--- config.mk ---
export PLATFORM = ihp-sg13g2
export DESIGN_NAME = uart_rx
export DESIGN_NICKNAME = d
export VERILOG_FILES = /design/src/rtl/uart_rx.sv
export SDC_FILE = /design/constraint.sdc
export NUM_CORES = 1
export LEC_CHECK = 0
export ABC_CLOCK_PERIOD_IN_PS = 2700
export BUFFER_PORTS_ARGS = -buffer_cell sg13g2_buf_2
export CAP_MARGIN = 20
export CORE_ASPECT_RATIO = 1.25
export CORE_MARGIN = 22
export CORE_UTILIZATION = 45
export DETAILED_ROUTE_END_ITERATION = 12
export SLEW_MARGIN = 10
export SYNTH_ARGS = -nofsm -noshare
export SYNTH_HDL_FRONTEND = slang
export SYNTH_SLANG_ARGS = --single-unit
--- constraint.sdc ---
create_clock -name clk -period 2.7 [get_ports clk]
set_input_delay 0.135 -clock clk [delete_from_list [all_inputs] [get_ports clk]]
set_output_delay 0.135 -clock clk [all_outputs]
set_load 0.01 [all_outputs]
--- src/rtl/uart_rx.sv ---
// uart_rx: 8N1 serial receiver feeding a one-entry valid/ready holding register.
// Optional: define UART_RX_PARITY_EN for an even-parity bit and the parity_err_o pulse.
module uart_rx #(
    parameter int CLK_FREQ_HZ = 12000000,
    parameter int BAUD_RATE   = 115200
) (
    input  logic       clk,
    input  logic       reset_i,
    input  logic       rx_i,
    output logic [7:0] data_o,
    output logic       valid_o,
    input  logic       ready_i,
    output logic       frame_err_o,
`ifdef UART_RX_PARITY_EN
    output logic       parity_err_o,
`endif
    output logic       overrun_o
);

    localparam int CLKS_PER_BIT = CLK_FREQ_HZ / BAUD_RATE;
    localparam int HALF_BIT     = CLKS_PER_BIT / 2;
    localparam int CW           = $clog2(CLKS_PER_BIT + 1);
`ifdef UART_RX_PARITY_EN
    localparam int BW           = 4;
    localparam int LAST_BIT     = 8;
`else
    localparam int BW           = 3;
    localparam int LAST_BIT     = 7;
`endif
    localparam logic [CW-1:0] HALF_LAST    = CW'(HALF_BIT - 1);
    localparam logic [CW-1:0] BIT_LAST     = CW'(CLKS_PER_BIT - 1);
    localparam logic [BW-1:0] BIT_IDX_LAST = BW'(LAST_BIT);

    generate
        if (CLKS_PER_BIT < 4) begin : g_bad_baud
            $error("uart_rx: CLKS_PER_BIT must be at least 4");
        end
    endgenerate

    typedef enum logic [2:0] {
        ST_WAIT_IDLE = 3'd0,
        ST_IDLE      = 3'd1,
        ST_START     = 3'd2,
        ST_DATA      = 3'd3,
        ST_STOP      = 3'd4
    } state_t;

    function automatic logic parity_bad(input logic [7:0] d, input logic p);
        return (^d) ^ p;
    endfunction

    logic          rx_meta_r;
    logic          rxs_r;
    logic [1:0]    sync_fill_r;
    state_t        state_r;
    state_t        state_nxt_s;
    logic [CW-1:0] cnt_r;
    logic [CW-1:0] cnt_nxt_s;
    logic [BW-1:0] bit_idx_r;
    logic [BW-1:0] bit_idx_nxt_s;
    logic [7:0]    shift_r;
    logic [7:0]    shift_nxt_s;
    logic          par_bit_r;
    logic          par_bit_nxt_s;
    logic          complete_s;
    logic          frame_err_s;
    logic [7:0]    data_r;
    logic          valid_r;
    logic          frame_err_r;
    logic          overrun_r;
    logic          parity_err_r;

    // Two-flop synchronizer; sync_fill_r marks when rxs_r reflects the real line.
    always_ff @(posedge clk) begin
        if (reset_i) begin
            rx_meta_r   <= 1'b1;
            rxs_r       <= 1'b1;
            sync_fill_r <= 2'b00;
        end else begin
            rx_meta_r   <= rx_i;
            rxs_r       <= rx_meta_r;
            sync_fill_r <= {sync_fill_r[0], 1'b1};
        end
    end

    // Frame FSM and datapath state register.
    always_ff @(posedge clk) begin
        if (reset_i) begin
            state_r   <= ST_WAIT_IDLE;
            cnt_r     <= {CW{1'b0}};
            bit_idx_r <= {BW{1'b0}};
            shift_r   <= 8'h00;
            par_bit_r <= 1'b0;
        end else begin
            state_r   <= state_nxt_s;
            cnt_r     <= cnt_nxt_s;
            bit_idx_r <= bit_idx_nxt_s;
            shift_r   <= shift_nxt_s;
            par_bit_r <= par_bit_nxt_s;
        end
    end

    // Next-state logic: mid-bit sampling driven by the clock counter.
    always_comb begin
        state_nxt_s   = state_r;
        cnt_nxt_s     = cnt_r + CW'(1);
        bit_idx_nxt_s = bit_idx_r;
        shift_nxt_s   = shift_r;
        par_bit_nxt_s = par_bit_r;
        complete_s    = 1'b0;
        frame_err_s   = 1'b0;
        case (state_r)
            ST_WAIT_IDLE: begin
                // Reset values of the synchronizer are not a genuine idle level.
                cnt_nxt_s = {CW{1'b0}};
                if (rxs_r && sync_fill_r[1]) begin
                    state_nxt_s = ST_IDLE;
                end else begin
                    state_nxt_s = ST_WAIT_IDLE;
                end
            end
            ST_IDLE: begin
                cnt_nxt_s     = {CW{1'b0}};
                bit_idx_nxt_s = {BW{1'b0}};
                if (!rxs_r) begin
                    state_nxt_s = ST_START;
                end else begin
                    state_nxt_s = ST_IDLE;
                end
            end
            ST_START: begin
                if (cnt_r == HALF_LAST) begin
                    cnt_nxt_s     = {CW{1'b0}};
                    bit_idx_nxt_s = {BW{1'b0}};
                    if (rxs_r) begin
                        state_nxt_s = ST_IDLE;
                    end else begin
                        state_nxt_s = ST_DATA;
                    end
                end else begin
                    state_nxt_s = ST_START;
                end
            end
            ST_DATA: begin
                if (cnt_r == BIT_LAST) begin
                    cnt_nxt_s     = {CW{1'b0}};
                    bit_idx_nxt_s = bit_idx_r + BW'(1);
`ifdef UART_RX_PARITY_EN
                    if (bit_idx_r == BIT_IDX_LAST) begin
                        par_bit_nxt_s = rxs_r;
                    end else begin
                        shift_nxt_s = {rxs_r, shift_r[7:1]};
                    end
`else
                    shift_nxt_s = {rxs_r, shift_r[7:1]};
`endif
                    if (bit_idx_r == BIT_IDX_LAST) begin
                        state_nxt_s = ST_STOP;
                    end else begin
                        state_nxt_s = ST_DATA;
                    end
                end else begin
                    state_nxt_s = ST_DATA;
                end
            end
            ST_STOP: begin
                if (cnt_r == BIT_LAST) begin
                    cnt_nxt_s = {CW{1'b0}};
                    if (rxs_r) begin
                        complete_s  = 1'b1;
                        state_nxt_s = ST_IDLE;
                    end else begin
                        frame_err_s = 1'b1;
                        state_nxt_s = ST_WAIT_IDLE;
                    end
                end else begin
                    state_nxt_s = ST_STOP;
                end
            end
            default: begin
                cnt_nxt_s   = {CW{1'b0}};
                state_nxt_s = ST_WAIT_IDLE;
            end
        endcase
    end

    // Holding register and one-cycle status pulses.
    always_ff @(posedge clk) begin
        if (reset_i) begin
            data_r       <= 8'h00;
            valid_r      <= 1'b0;
            frame_err_r  <= 1'b0;
            overrun_r    <= 1'b0;
            parity_err_r <= 1'b0;
        end else begin
            frame_err_r  <= frame_err_s;
            parity_err_r <= complete_s && parity_bad(shift_r, par_bit_r);
            overrun_r    <= 1'b0;
            if (complete_s) begin
                if (!valid_r || ready_i) begin
                    data_r  <= shift_r;
                    valid_r <= 1'b1;
                end else begin
                    overrun_r <= 1'b1;
                end
            end else if (valid_r && ready_i) begin
                valid_r <= 1'b0;
            end else begin
                valid_r <= valid_r;
            end
        end
    end

    assign data_o      = data_r;
    assign valid_o     = valid_r;
    assign frame_err_o = frame_err_r;
    assign overrun_o   = overrun_r;
`ifdef UART_RX_PARITY_EN
    assign parity_err_o = parity_err_r;
`else
    logic unused_parity_s;
    assign unused_parity_s = parity_err_r ^ par_bit_r ^ par_bit_nxt_s;
`endif

endmodule

==> flow_metrics.tcl, run 1 <==
set metrics [dict create \
    ant_nets 0 \
    crit_path_end_kind "register" \
    fin_crit_sh 0.640 \
    cap_violations 0 \
    hold_start "rx_i" \
    dieArea_mm2 0.0161 \
    regArea_mm2 0.00176 \
    critical_path.max_fanout 8 \
    drt_iter0_drc 88 \
    path_cells "nand3b_1 -> nor3_2 -> nand4_1 -> mux2_1 -> and2_1" \
    reg2reg_to "data_o[4]$_SDFFE_PP0P_" \
    crit_path_start_kind "register" \
    power_leakage_nw 201 \
    r2r_start "cnt_r[6]$_SDFF_PP0_" \
    cts_setup_buffers 0 \
    clk_pin_slew_ps 40 \
    antenna_found_initial 0 \
    syn_area_mm2 0.00309 \
    hold_path_end "rx_meta_r$_SDFF_PP1_" \
    swShare 0.141 \
    hp-class "input pin to register" \
    ys.warnings.count 1 \
    htreeDepth 3 \
    root_buffer "buf_4" \
    cts.hold.buffers_added 0 \
    finalHoldViolCount 0 \
    initial_utilization 0.460 \
    fillers 396 \
    gp_congestion 0.490 \
    dp_hpwl_mm 3.73 \
    synth.distinct_cells 30 \
    status "completed" \
    drc 0 \
    place_area_mm2 0.00346 \
    stdcell_area_mm2 0.00361 \
    grt_max_degree 9 \
    max_freq_mhz 579 \
    setup_violations 0 \
    ys_seq_elements 36 \
    drv_slew 0 \
    wirelength_mm 4.94 \
    first_global_vias 1266 \
    slew_headroom 0.747 \
    clock-skew-final_ps 6.35 \
    wire_per_inst_um 21.0 \
    p_switching_uw 141 \
    comb_power_share 0.022 \
    grt-ovfl-total 0 \
    core_mm2 0.00671 \
    fp.dieW_um 118 \
    required_ps 2800 \
    numCtsBuffers 9 \
    grt_usage 0.0460 \
    finalNonFillerCells 235 \
    clock_latency_ps 220 \
    antenna_cells 0 \
    io_buffers 14 \
    tightest_slew_ps 635 \
    r2r.worst_path.cells 5 \
    critPathArrivalTime_ps 1830 \
    drv_fanout 0 \
    pwr-share-clk 0.251 \
    area_growth_pct 17.0 \
    drive_gt1_frac 0.119 \
    grt_setup_unrepaired "false" \
    seq_area_frac_synth 0.571 \
    dieHeight_um 137 \
    finalCriticalPeriod_ps 1730 \
    vias 1312 \
    grt_pass1_wl_mm 7.77 \
    dp_cells 222 \
    p_int_uw 855 \
    vias_per_cell 5.58 \
    p_seq_frac 0.727 \
    holdPathStages 2 \
    ios 15 \
    crit_type "register to register" \
    tns_ps 0 \
    avgSynthCellArea_um2 17.9 \
    reg2reg_slack_ps 970 \
    cts_tree "built" \
    ir_drop_v 0.00260 \
    tap_cells 0 \
    synth_ff_type "dfrbpq_1" \
    critPathMaxStageDelay_ps 600 \
    num_rows 24 \
    cts_resized 0 \
    path_buf_inv 0 \
    syn_inst 172 \
    multiInputGateArea_mm2 0.00121 \
    clock_path_buffers 2 \
    firstDrtPassIters 4 \
    layout.nets 237 \
    critPathTopFamily "simple AND/OR/NAND/NOR gates" \
    p_per_area_mw_per_mm2 276 \
    cts_sinks 36 \
    crit_slowest_cell "nand4_1" \
]
==> stage by stage <==
stage	hold WS, ps	power [mW]	utilization	setup slack [ps]
6_report	81.9	0.996	0.538	972
5_1_grt	62.9	1.03	0.538	817
4_1_cts	71.3	1.01	0.538	950
3_5_place_dp	254	0.754	0.516	977
3_3_place_gp	250	0.754	0.516	1050
2_1_floorplan	240	0.748	-	1570
==> registers in the layout (all words and copies together), names as in the netlist, 2 cells and up <==
signal	cells
shift_r	8
data_o	8
sync_fill_r	2
bit_idx_r	3
cnt_r	7
state_r	3
==> how the worst max path moves through the flow <==
| stage | slack, ps | start | endpoint | cells past startpoint |
|---|---|---|---|---|
| after floorplan | 1570 | cnt_r[2]$_SDFF_PP0_ | data_o[0]$_SDFFE_PP0P_ | 6 |
| after global placement | 1050 | cnt_r[2]$_SDFF_PP0_ | data_o[1]$_SDFFE_PP0P_ | 5 |
| after detailed placement | 980 | cnt_r[0]$_SDFF_PP0_ | data_o[4]$_SDFFE_PP0P_ | 5 |
| after CTS | 950 | cnt_r[2]$_SDFF_PP0_ | data_o[4]$_SDFFE_PP0P_ | 5 |
| after global routing | 820 | cnt_r[2]$_SDFF_PP0_ | data_o[4]$_SDFFE_PP0P_ | 5 |
| final | 970 | cnt_r[6]$_SDFF_PP0_ | data_o[4]$_SDFFE_PP0P_ | 5 |
==> cells in the mapped netlist (2+ instances only) <==
cell / instances / area, um2
a21oi_1: 19 / 172
a221oi_1: 2 / 29.0
and2_1: 14 / 127
buf_1: 3 / 21.8
buf_4: 2 / 29.0
dfrbpq_1: 36 / 1760
inv_1: 8 / 43.5
mux2_1: 8 / 145
nand2_1: 20 / 145
nand2_2: 2 / 21.8
nand2b_1: 3 / 27.2
nand3_1: 3 / 27.2
nand3b_1: 4 / 50.8
nand4_1: 3 / 32.7
nor2_1: 10 / 72.6
nor2b_1: 4 / 36.3
nor3_1: 6 / 54.4
nor4_1: 3 / 32.7
o21ai_1: 5 / 45.4
or2_1: 4 / 36.3
xnor2_1: 3 / 43.5
xor2_1: 2 / 29.0
==> power by group through the flow <==
stage               clock, mW  sequential (mW)  combinational, mW
CTS                     0.263            0.723             0.0218
global route            0.279            0.723             0.0256
finish                  0.250            0.724             0.0223
floorplan                   0            0.731             0.0175
detailed placement          0            0.732             0.0218
global placement            0            0.732             0.0213
==> layout make-up <==
cell class	count	share of cell area
clock buffer	9	0.0362
clock inverter	4	0.00603
inverter	8	0.0121
multi-input combinational	121	0.336
sequential	36	0.488
tie	36	0.0724
timing repair buffer	21	0.0492
==> metal layers <==
| metal | vias up | wire length (um) | track usage |
|---|---|---|---|
| Metal5 | - | 11 | 0 |
| Metal3 | 39 | 1870 | 0.0613 |
| Metal2 | 574 | 2870 | 0.133 |
| Metal1 | 695 | - | - |
| Metal4 | 4 | 194 | 0.000620 |
==> cell families (layout without fill, tap and decap cells) <==
group | count (synthesis) | count (layout) | share of synthesized area
xor+xnor | 5 | 5 | 0.0235
other cells | 1 | 36 | 0.00235
flops | 36 | 36 | 0.571
compound gates | 28 | 28 | 0.0876
buf+inv | 14 | 42 | 0.0335
mux | 8 | 8 | 0.0470
simple gates | 80 | 80 | 0.235
==> worst register-to-register path: cells and delay by family (launching register included) <==
| kind | cells | stage delay (ps) |
|---|---|---|
| flops | 1 | 240 |
| simple gates | 4 | 1110 |
| mux | 1 | 260 |
==> layout by cell type, fill, tap and decap left out, drive strengths merged <==
master,instances
mux2,8
nor2,10
xor2,2
nand3b,4
nand4,3
or2,4
xnor2,3
inv,12
or3,1
a22oi,1
buf,30
nand2b,4
a221oi,2
a21o,1
nor2b,4
o21ai,5
nand2,22
tiehi,36
nor3,7
dfrbpq,36
a21oi,19
and2,14
nand3,3
nor4,3
or4,1
Note: power is estimated with default switching activity, not from simulation.
==> run 2, diff against run 1 <==
--- a/config.mk
+++ b/config.mk
@@ -5,7 +5,7 @@
 export SDC_FILE = /design/constraint.sdc
 export NUM_CORES = 1
 export LEC_CHECK = 0
-export ABC_CLOCK_PERIOD_IN_PS = 2700
+export ABC_CLOCK_PERIOD_IN_PS = 1700
 export BUFFER_PORTS_ARGS = -buffer_cell sg13g2_buf_2
 export CAP_MARGIN = 20
 export CORE_ASPECT_RATIO = 1.25
==> constraint.sdc (replaced) <==
create_clock -name clk -period 1.7 [get_ports clk]
set_input_delay 0.085 -clock clk [delete_from_list [all_inputs] [get_ports clk]]
set_output_delay 0.085 -clock clk [all_outputs]
set_load 0.01 [all_outputs]
==> flow_metrics.tcl, run 2 (synthesis gave the netlist of run 1 again) <==
set metrics [dict create \
    io_buffers 14 \
    critPathArrivalTime_ps 1450 \
    vias_per_cell 5.42 \
    holdPathStages 2 \
    cap_violations 0 \
    finalCriticalPeriod_ps 1360 \
    critical_path.max_fanout 8 \
    cts_setup_buffers 0 \
    required_ps 1790 \
    cts_sinks 36 \
    grt_usage 0.0456 \
    grt-ovfl-total 0 \
    r2r.worst_path.cells 7 \
    drc 0 \
    root_buffer "buf_4" \
    reg2reg_to "shift_r[6]$_SDFFE_PP0P_" \
    ios 15 \
    r2r_start "cnt_r[2]$_SDFF_PP0_" \
    max_freq_mhz 737 \
    finalHoldViolCount 0 \
    cts_resized 0 \
    reg2reg_slack_ps 340 \
    wire_per_inst_um 20.0 \
    antenna_found_initial 0 \
    fp.dieW_um 118 \
    drv_fanout 0 \
    route.metal4.wl_um 138 \
    dp_hpwl_mm 3.62 \
    cts_tree "built" \
    tap_cells 0 \
    area_growth_pct 17.2 \
    crit_path_start_kind "register" \
    ant_nets 0 \
    hp-class "input pin to register" \
    grt_pass1_wl_mm 7.61 \
    clk_pin_slew_ps 40 \
    final_util 0.540 \
    wl_metal3_mm 1.81 \
    slew_headroom 0.905 \
    tightest_slew_ps 238 \
    drv_slew 0 \
    first_global_vias 1285 \
    drt_iter0_drc 46 \
    power_leakage_nw 205 \
    grt_setup_unrepaired "false" \
    hold_path_end "rx_meta_r$_SDFF_PP1_" \
    drive_gt1_frac 0.119 \
    dieHeight_um 137 \
    place_area_mm2 0.00347 \
    core_mm2 0.00671 \
    hold_start "rx_i" \
    num_rows 24 \
    tns_ps 0 \
    wl_metal2_mm 2.77 \
    vias 1279 \
    htreeDepth 3 \
    status "completed" \
    fin_crit_sh 0.798 \
    fin_hold_ws_ps 25.5 \
    stdcell_area_mm2 0.00362 \
    crit_type "register to register" \
    antenna_cells 0 \
    firstDrtPassIters 4 \
    dpl_worst_slack_ps 376 \
    grt_max_degree 9 \
    wirelength_mm 4.72 \
    cts.hold.buffers_added 0 \
    clock_latency_ps 230 \
    layout_common_cells "dfrbpq_1 (36), tiehi (36), nand2_1 (20)" \
    gp_congestion 0.485 \
    setup_violations 0 \
    clock-skew-final_ps 2.97 \
    numCtsBuffers 9 \
    top_layer "Metal4" \
    dieArea_mm2 0.0161 \
    layout.nets 238 \
    setup_slack_ps 344 \
    crit_path_end_kind "register" \
    clock_path_buffers 2 \
    initial_utilization 0.460 \
    ir_drop_v 0.00395 \
    p_per_area_mw_per_mm2 436 \
]
## run 2: cell count changes in the layout (fill, tap and decap cells not counted), sizes merged
cell / delta
buf: +1
## run 2: routing by layer
layer | GRT usage | up-vias
Metal2 | 0.129 | 547
Metal4 | 0 | 0
Metal5 | 0 | -
Metal3 | 0.0633 | 29
Metal1 | - | 703
## run 2: metrics by stage
| stage | total power, mW | instances |
|---|---|---|
| 2_1_floorplan | 1.19 | 207 |
| 5_1_grt | 1.63 | 236 |
| 4_1_cts | 1.59 | 236 |
| 6_report | 1.58 | 236 |
| 3_3_place_gp | 1.20 | 223 |
| 3_5_place_dp | 1.20 | 223 |
## run 2: worst max-delay path, cell delays in order, from the launching register on
cell      delay [ps]
dfrbpq_1         240
nand3b_1         180
nor3_2           120
buf_1            180
and2_1           150
buf_1            180
nand2_1          100
a21oi_1           90
## run 2: area by class of cell
class	count	area [um2]
clock buffers	9	131
clock inverters	4	21.8
fillers	385	3090
inverters	8	43.5
multi-input cells	121	1210
flip-flops and latches	36	1760
tie cells	36	261
repair buffers	22	185
## run 2: where the power goes
part	internal (mW)	switching [mW]
logic	0.0110	0.0239
registers	1.15	0.00423
clock network	0.201	0.192
## run 2: worst max-delay path by stage
stage | start | endpoint | slack, ps
floorplan | cnt_r[2]$_SDFF_PP0_ | data_o[0]$_SDFFE_PP0P_ | 570
global placement | cnt_r[2]$_SDFF_PP0_ | shift_r[7]$_SDFFE_PP0P_ | 430
detailed placement | cnt_r[0]$_SDFF_PP0_ | shift_r[6]$_SDFFE_PP0P_ | 380
CTS | cnt_r[6]$_SDFF_PP0_ | shift_r[6]$_SDFFE_PP0P_ | 360
global route | cnt_r[2]$_SDFF_PP0_ | shift_r[6]$_SDFFE_PP0P_ | 230
finish | cnt_r[2]$_SDFF_PP0_ | shift_r[6]$_SDFFE_PP0P_ | 340
==> run 3, diff against run 2 <==
--- a/config.mk
+++ b/config.mk
@@ -5,7 +5,7 @@
 export SDC_FILE = /design/constraint.sdc
 export NUM_CORES = 1
 export LEC_CHECK = 0
-export ABC_CLOCK_PERIOD_IN_PS = 1700
+export ABC_CLOCK_PERIOD_IN_PS = 1400
 export BUFFER_PORTS_ARGS = -buffer_cell sg13g2_buf_2
 export CAP_MARGIN = 20
 export CORE_ASPECT_RATIO = 1.25
==> constraint.sdc (replaced) <==
create_clock -name clk -period 1.4 [get_ports clk]
set_input_delay 0.07 -clock clk [delete_from_list [all_inputs] [get_ports clk]]
set_output_delay 0.07 -clock clk [all_outputs]
set_load 0.01 [all_outputs]
==> flow_metrics.tcl, run 3 (synthesis gave the netlist of run 1 again) <==
set metrics [dict create \
    num_rows 24 \
    status "completed" \
    drive_gt1_frac 0.122 \
    setup_slack_ps 141 \
    r2r_start "cnt_r[2]$_SDFF_PP0_" \
    grt_usage 0.0454 \
    top_usage_layer "Metal2" \
    drt_iter0_drc 95 \
    fin_crit_sh 0.899 \
    gp_congestion 0.490 \
    grt_max_degree 9 \
    ir_drop_v 0.00492 \
    drv_slew 0 \
    metal4_usage 0.00310 \
    tightest_slew_ps 262 \
    fp.dieW_um 118 \
    drv_fanout 0 \
    fillers 387 \
    power_mw 1.92 \
    initial_utilization 0.460 \
    critPathLaunch "cnt_r[2]$_SDFF_PP0_" \
    vias_per_cell 5.26 \
    antenna_cells 0 \
    numCtsBuffers 9 \
    antenna_found_initial 0 \
    tap_cells 0 \
    firstDrtPassIters 4 \
    p_per_area_mw_per_mm2 528 \
    clock_path_buffers 2 \
    cap_violations 0 \
    clock-skew-final_ps 8.09 \
    dieArea_mm2 0.0161 \
    ios 15 \
    slew_headroom 0.895 \
    vias 1247 \
    core_mm2 0.00671 \
    cts_tree "built" \
    cts_sinks 36 \
    finalHoldViolCount 0 \
    fin_hold_ws_ps 25.0 \
    dpl_worst_slack_ps 153 \
    critical_path.max_fanout 8 \
    cts_resized 0 \
    drc 0 \
    finalCriticalPeriod_ps 1260 \
    max_freq_mhz 794 \
    dp_hpwl_mm 3.53 \
    grt_pass1_wl_mm 7.69 \
    regArea_mm2 0.00176 \
    grt_use_metal3 0.0631 \
    area_growth_pct 17.8 \
    first_global_vias 1285 \
    power_leakage_nw 204 \
    hold_start "reset_i" \
    critPathArrivalTime_ps 1370 \
    io_buffers 14 \
    clk_pin_slew_ps 40 \
    layout_common_cells "dfrbpq_1 (36), tiehi (36), nand2_1 (20)" \
    crit_type "register to register" \
    layout.nets 239 \
    wirelength_mm 4.62 \
    required_ps 1510 \
    crit_path_end_kind "register" \
    wire_per_inst_um 19.5 \
    root_buffer "buf_4" \
    hp-class "input pin to register" \
    setup_violations 0 \
    ant_nets 0 \
    htreeDepth 3 \
    multiInputGateArea_mm2 0.00121 \
    crit_path_start_kind "register" \
    grt_setup_unrepaired "false" \
    dieHeight_um 137 \
    use_metal2 0.125 \
    tns_ps 0 \
    clock_latency_ps 230 \
    grt-ovfl-total 0 \
]
==> run 3: cell count changes in the layout (fill, tap and decap cells not counted), sizes merged <==
cell and change:
dlygate4sd3 +1
==> run 3: metrics by stage <==
step	cell area, um2	utilization	instances
after CTS	3620	0.540	236
after global routing	3640	0.542	237
after floorplan	3340	-	207
after global placement	3470	0.517	223
final	3640	0.542	237
after detailed placement	3470	0.517	223
==> run 3: where the power goes <==
group | internal [mW] | total (mW) | switching, mW
combinational | 0.0148 | 0.0437 | 0.0288
sequential | 1.39 | 1.40 | 0.00489
clock | 0.244 | 0.481 | 0.238
==> run 3: routing by layer <==
metal   wire length [um]  vias up  share of wire
Metal5                 0        -              0
Metal4               129        0          0.028
Metal3              1840       17           0.40
Metal2              2640      525           0.57
Metal1                 -      705              -
==> run 3: worst paths after layout <==
path,to,slack (ps),depth (start not counted)
setup / recovery,data_o[3]$_SDFFE_PP0P_,140,6
setup reg to reg,data_o[3]$_SDFFE_PP0P_,140,6
hold reg to reg,sync_fill_r[1]$_SDFF_PP0_,260,1
hold / removal,valid_o$_SDFFE_PP0P_,30,2
==> run 3: critical path, cell delays in order (launching register included) <==
cell	delay (ps)
dfrbpq_1	230
nand3b_1	160
nor3_2	190
nand4_1	150
buf_2	170
mux2_1	160
and2_1	90
==> run 3: cell type report <==
type / instances / area share
multi-input combinational: 121 / 0.333
inverter: 8 / 0.0120
clock buffer: 9 / 0.0359
timing repair buffer: 23 / 0.0559
sequential: 36 / 0.485
tie: 36 / 0.0719
clock inverter: 4 / 0.00599
==> run 3: repair_timing <==
item / 4_1_cts / 5_1_grt
hold buffers: 0 / 1
setup buffers: 0 / 0
endpoints found under the hold margin: 0 / 1
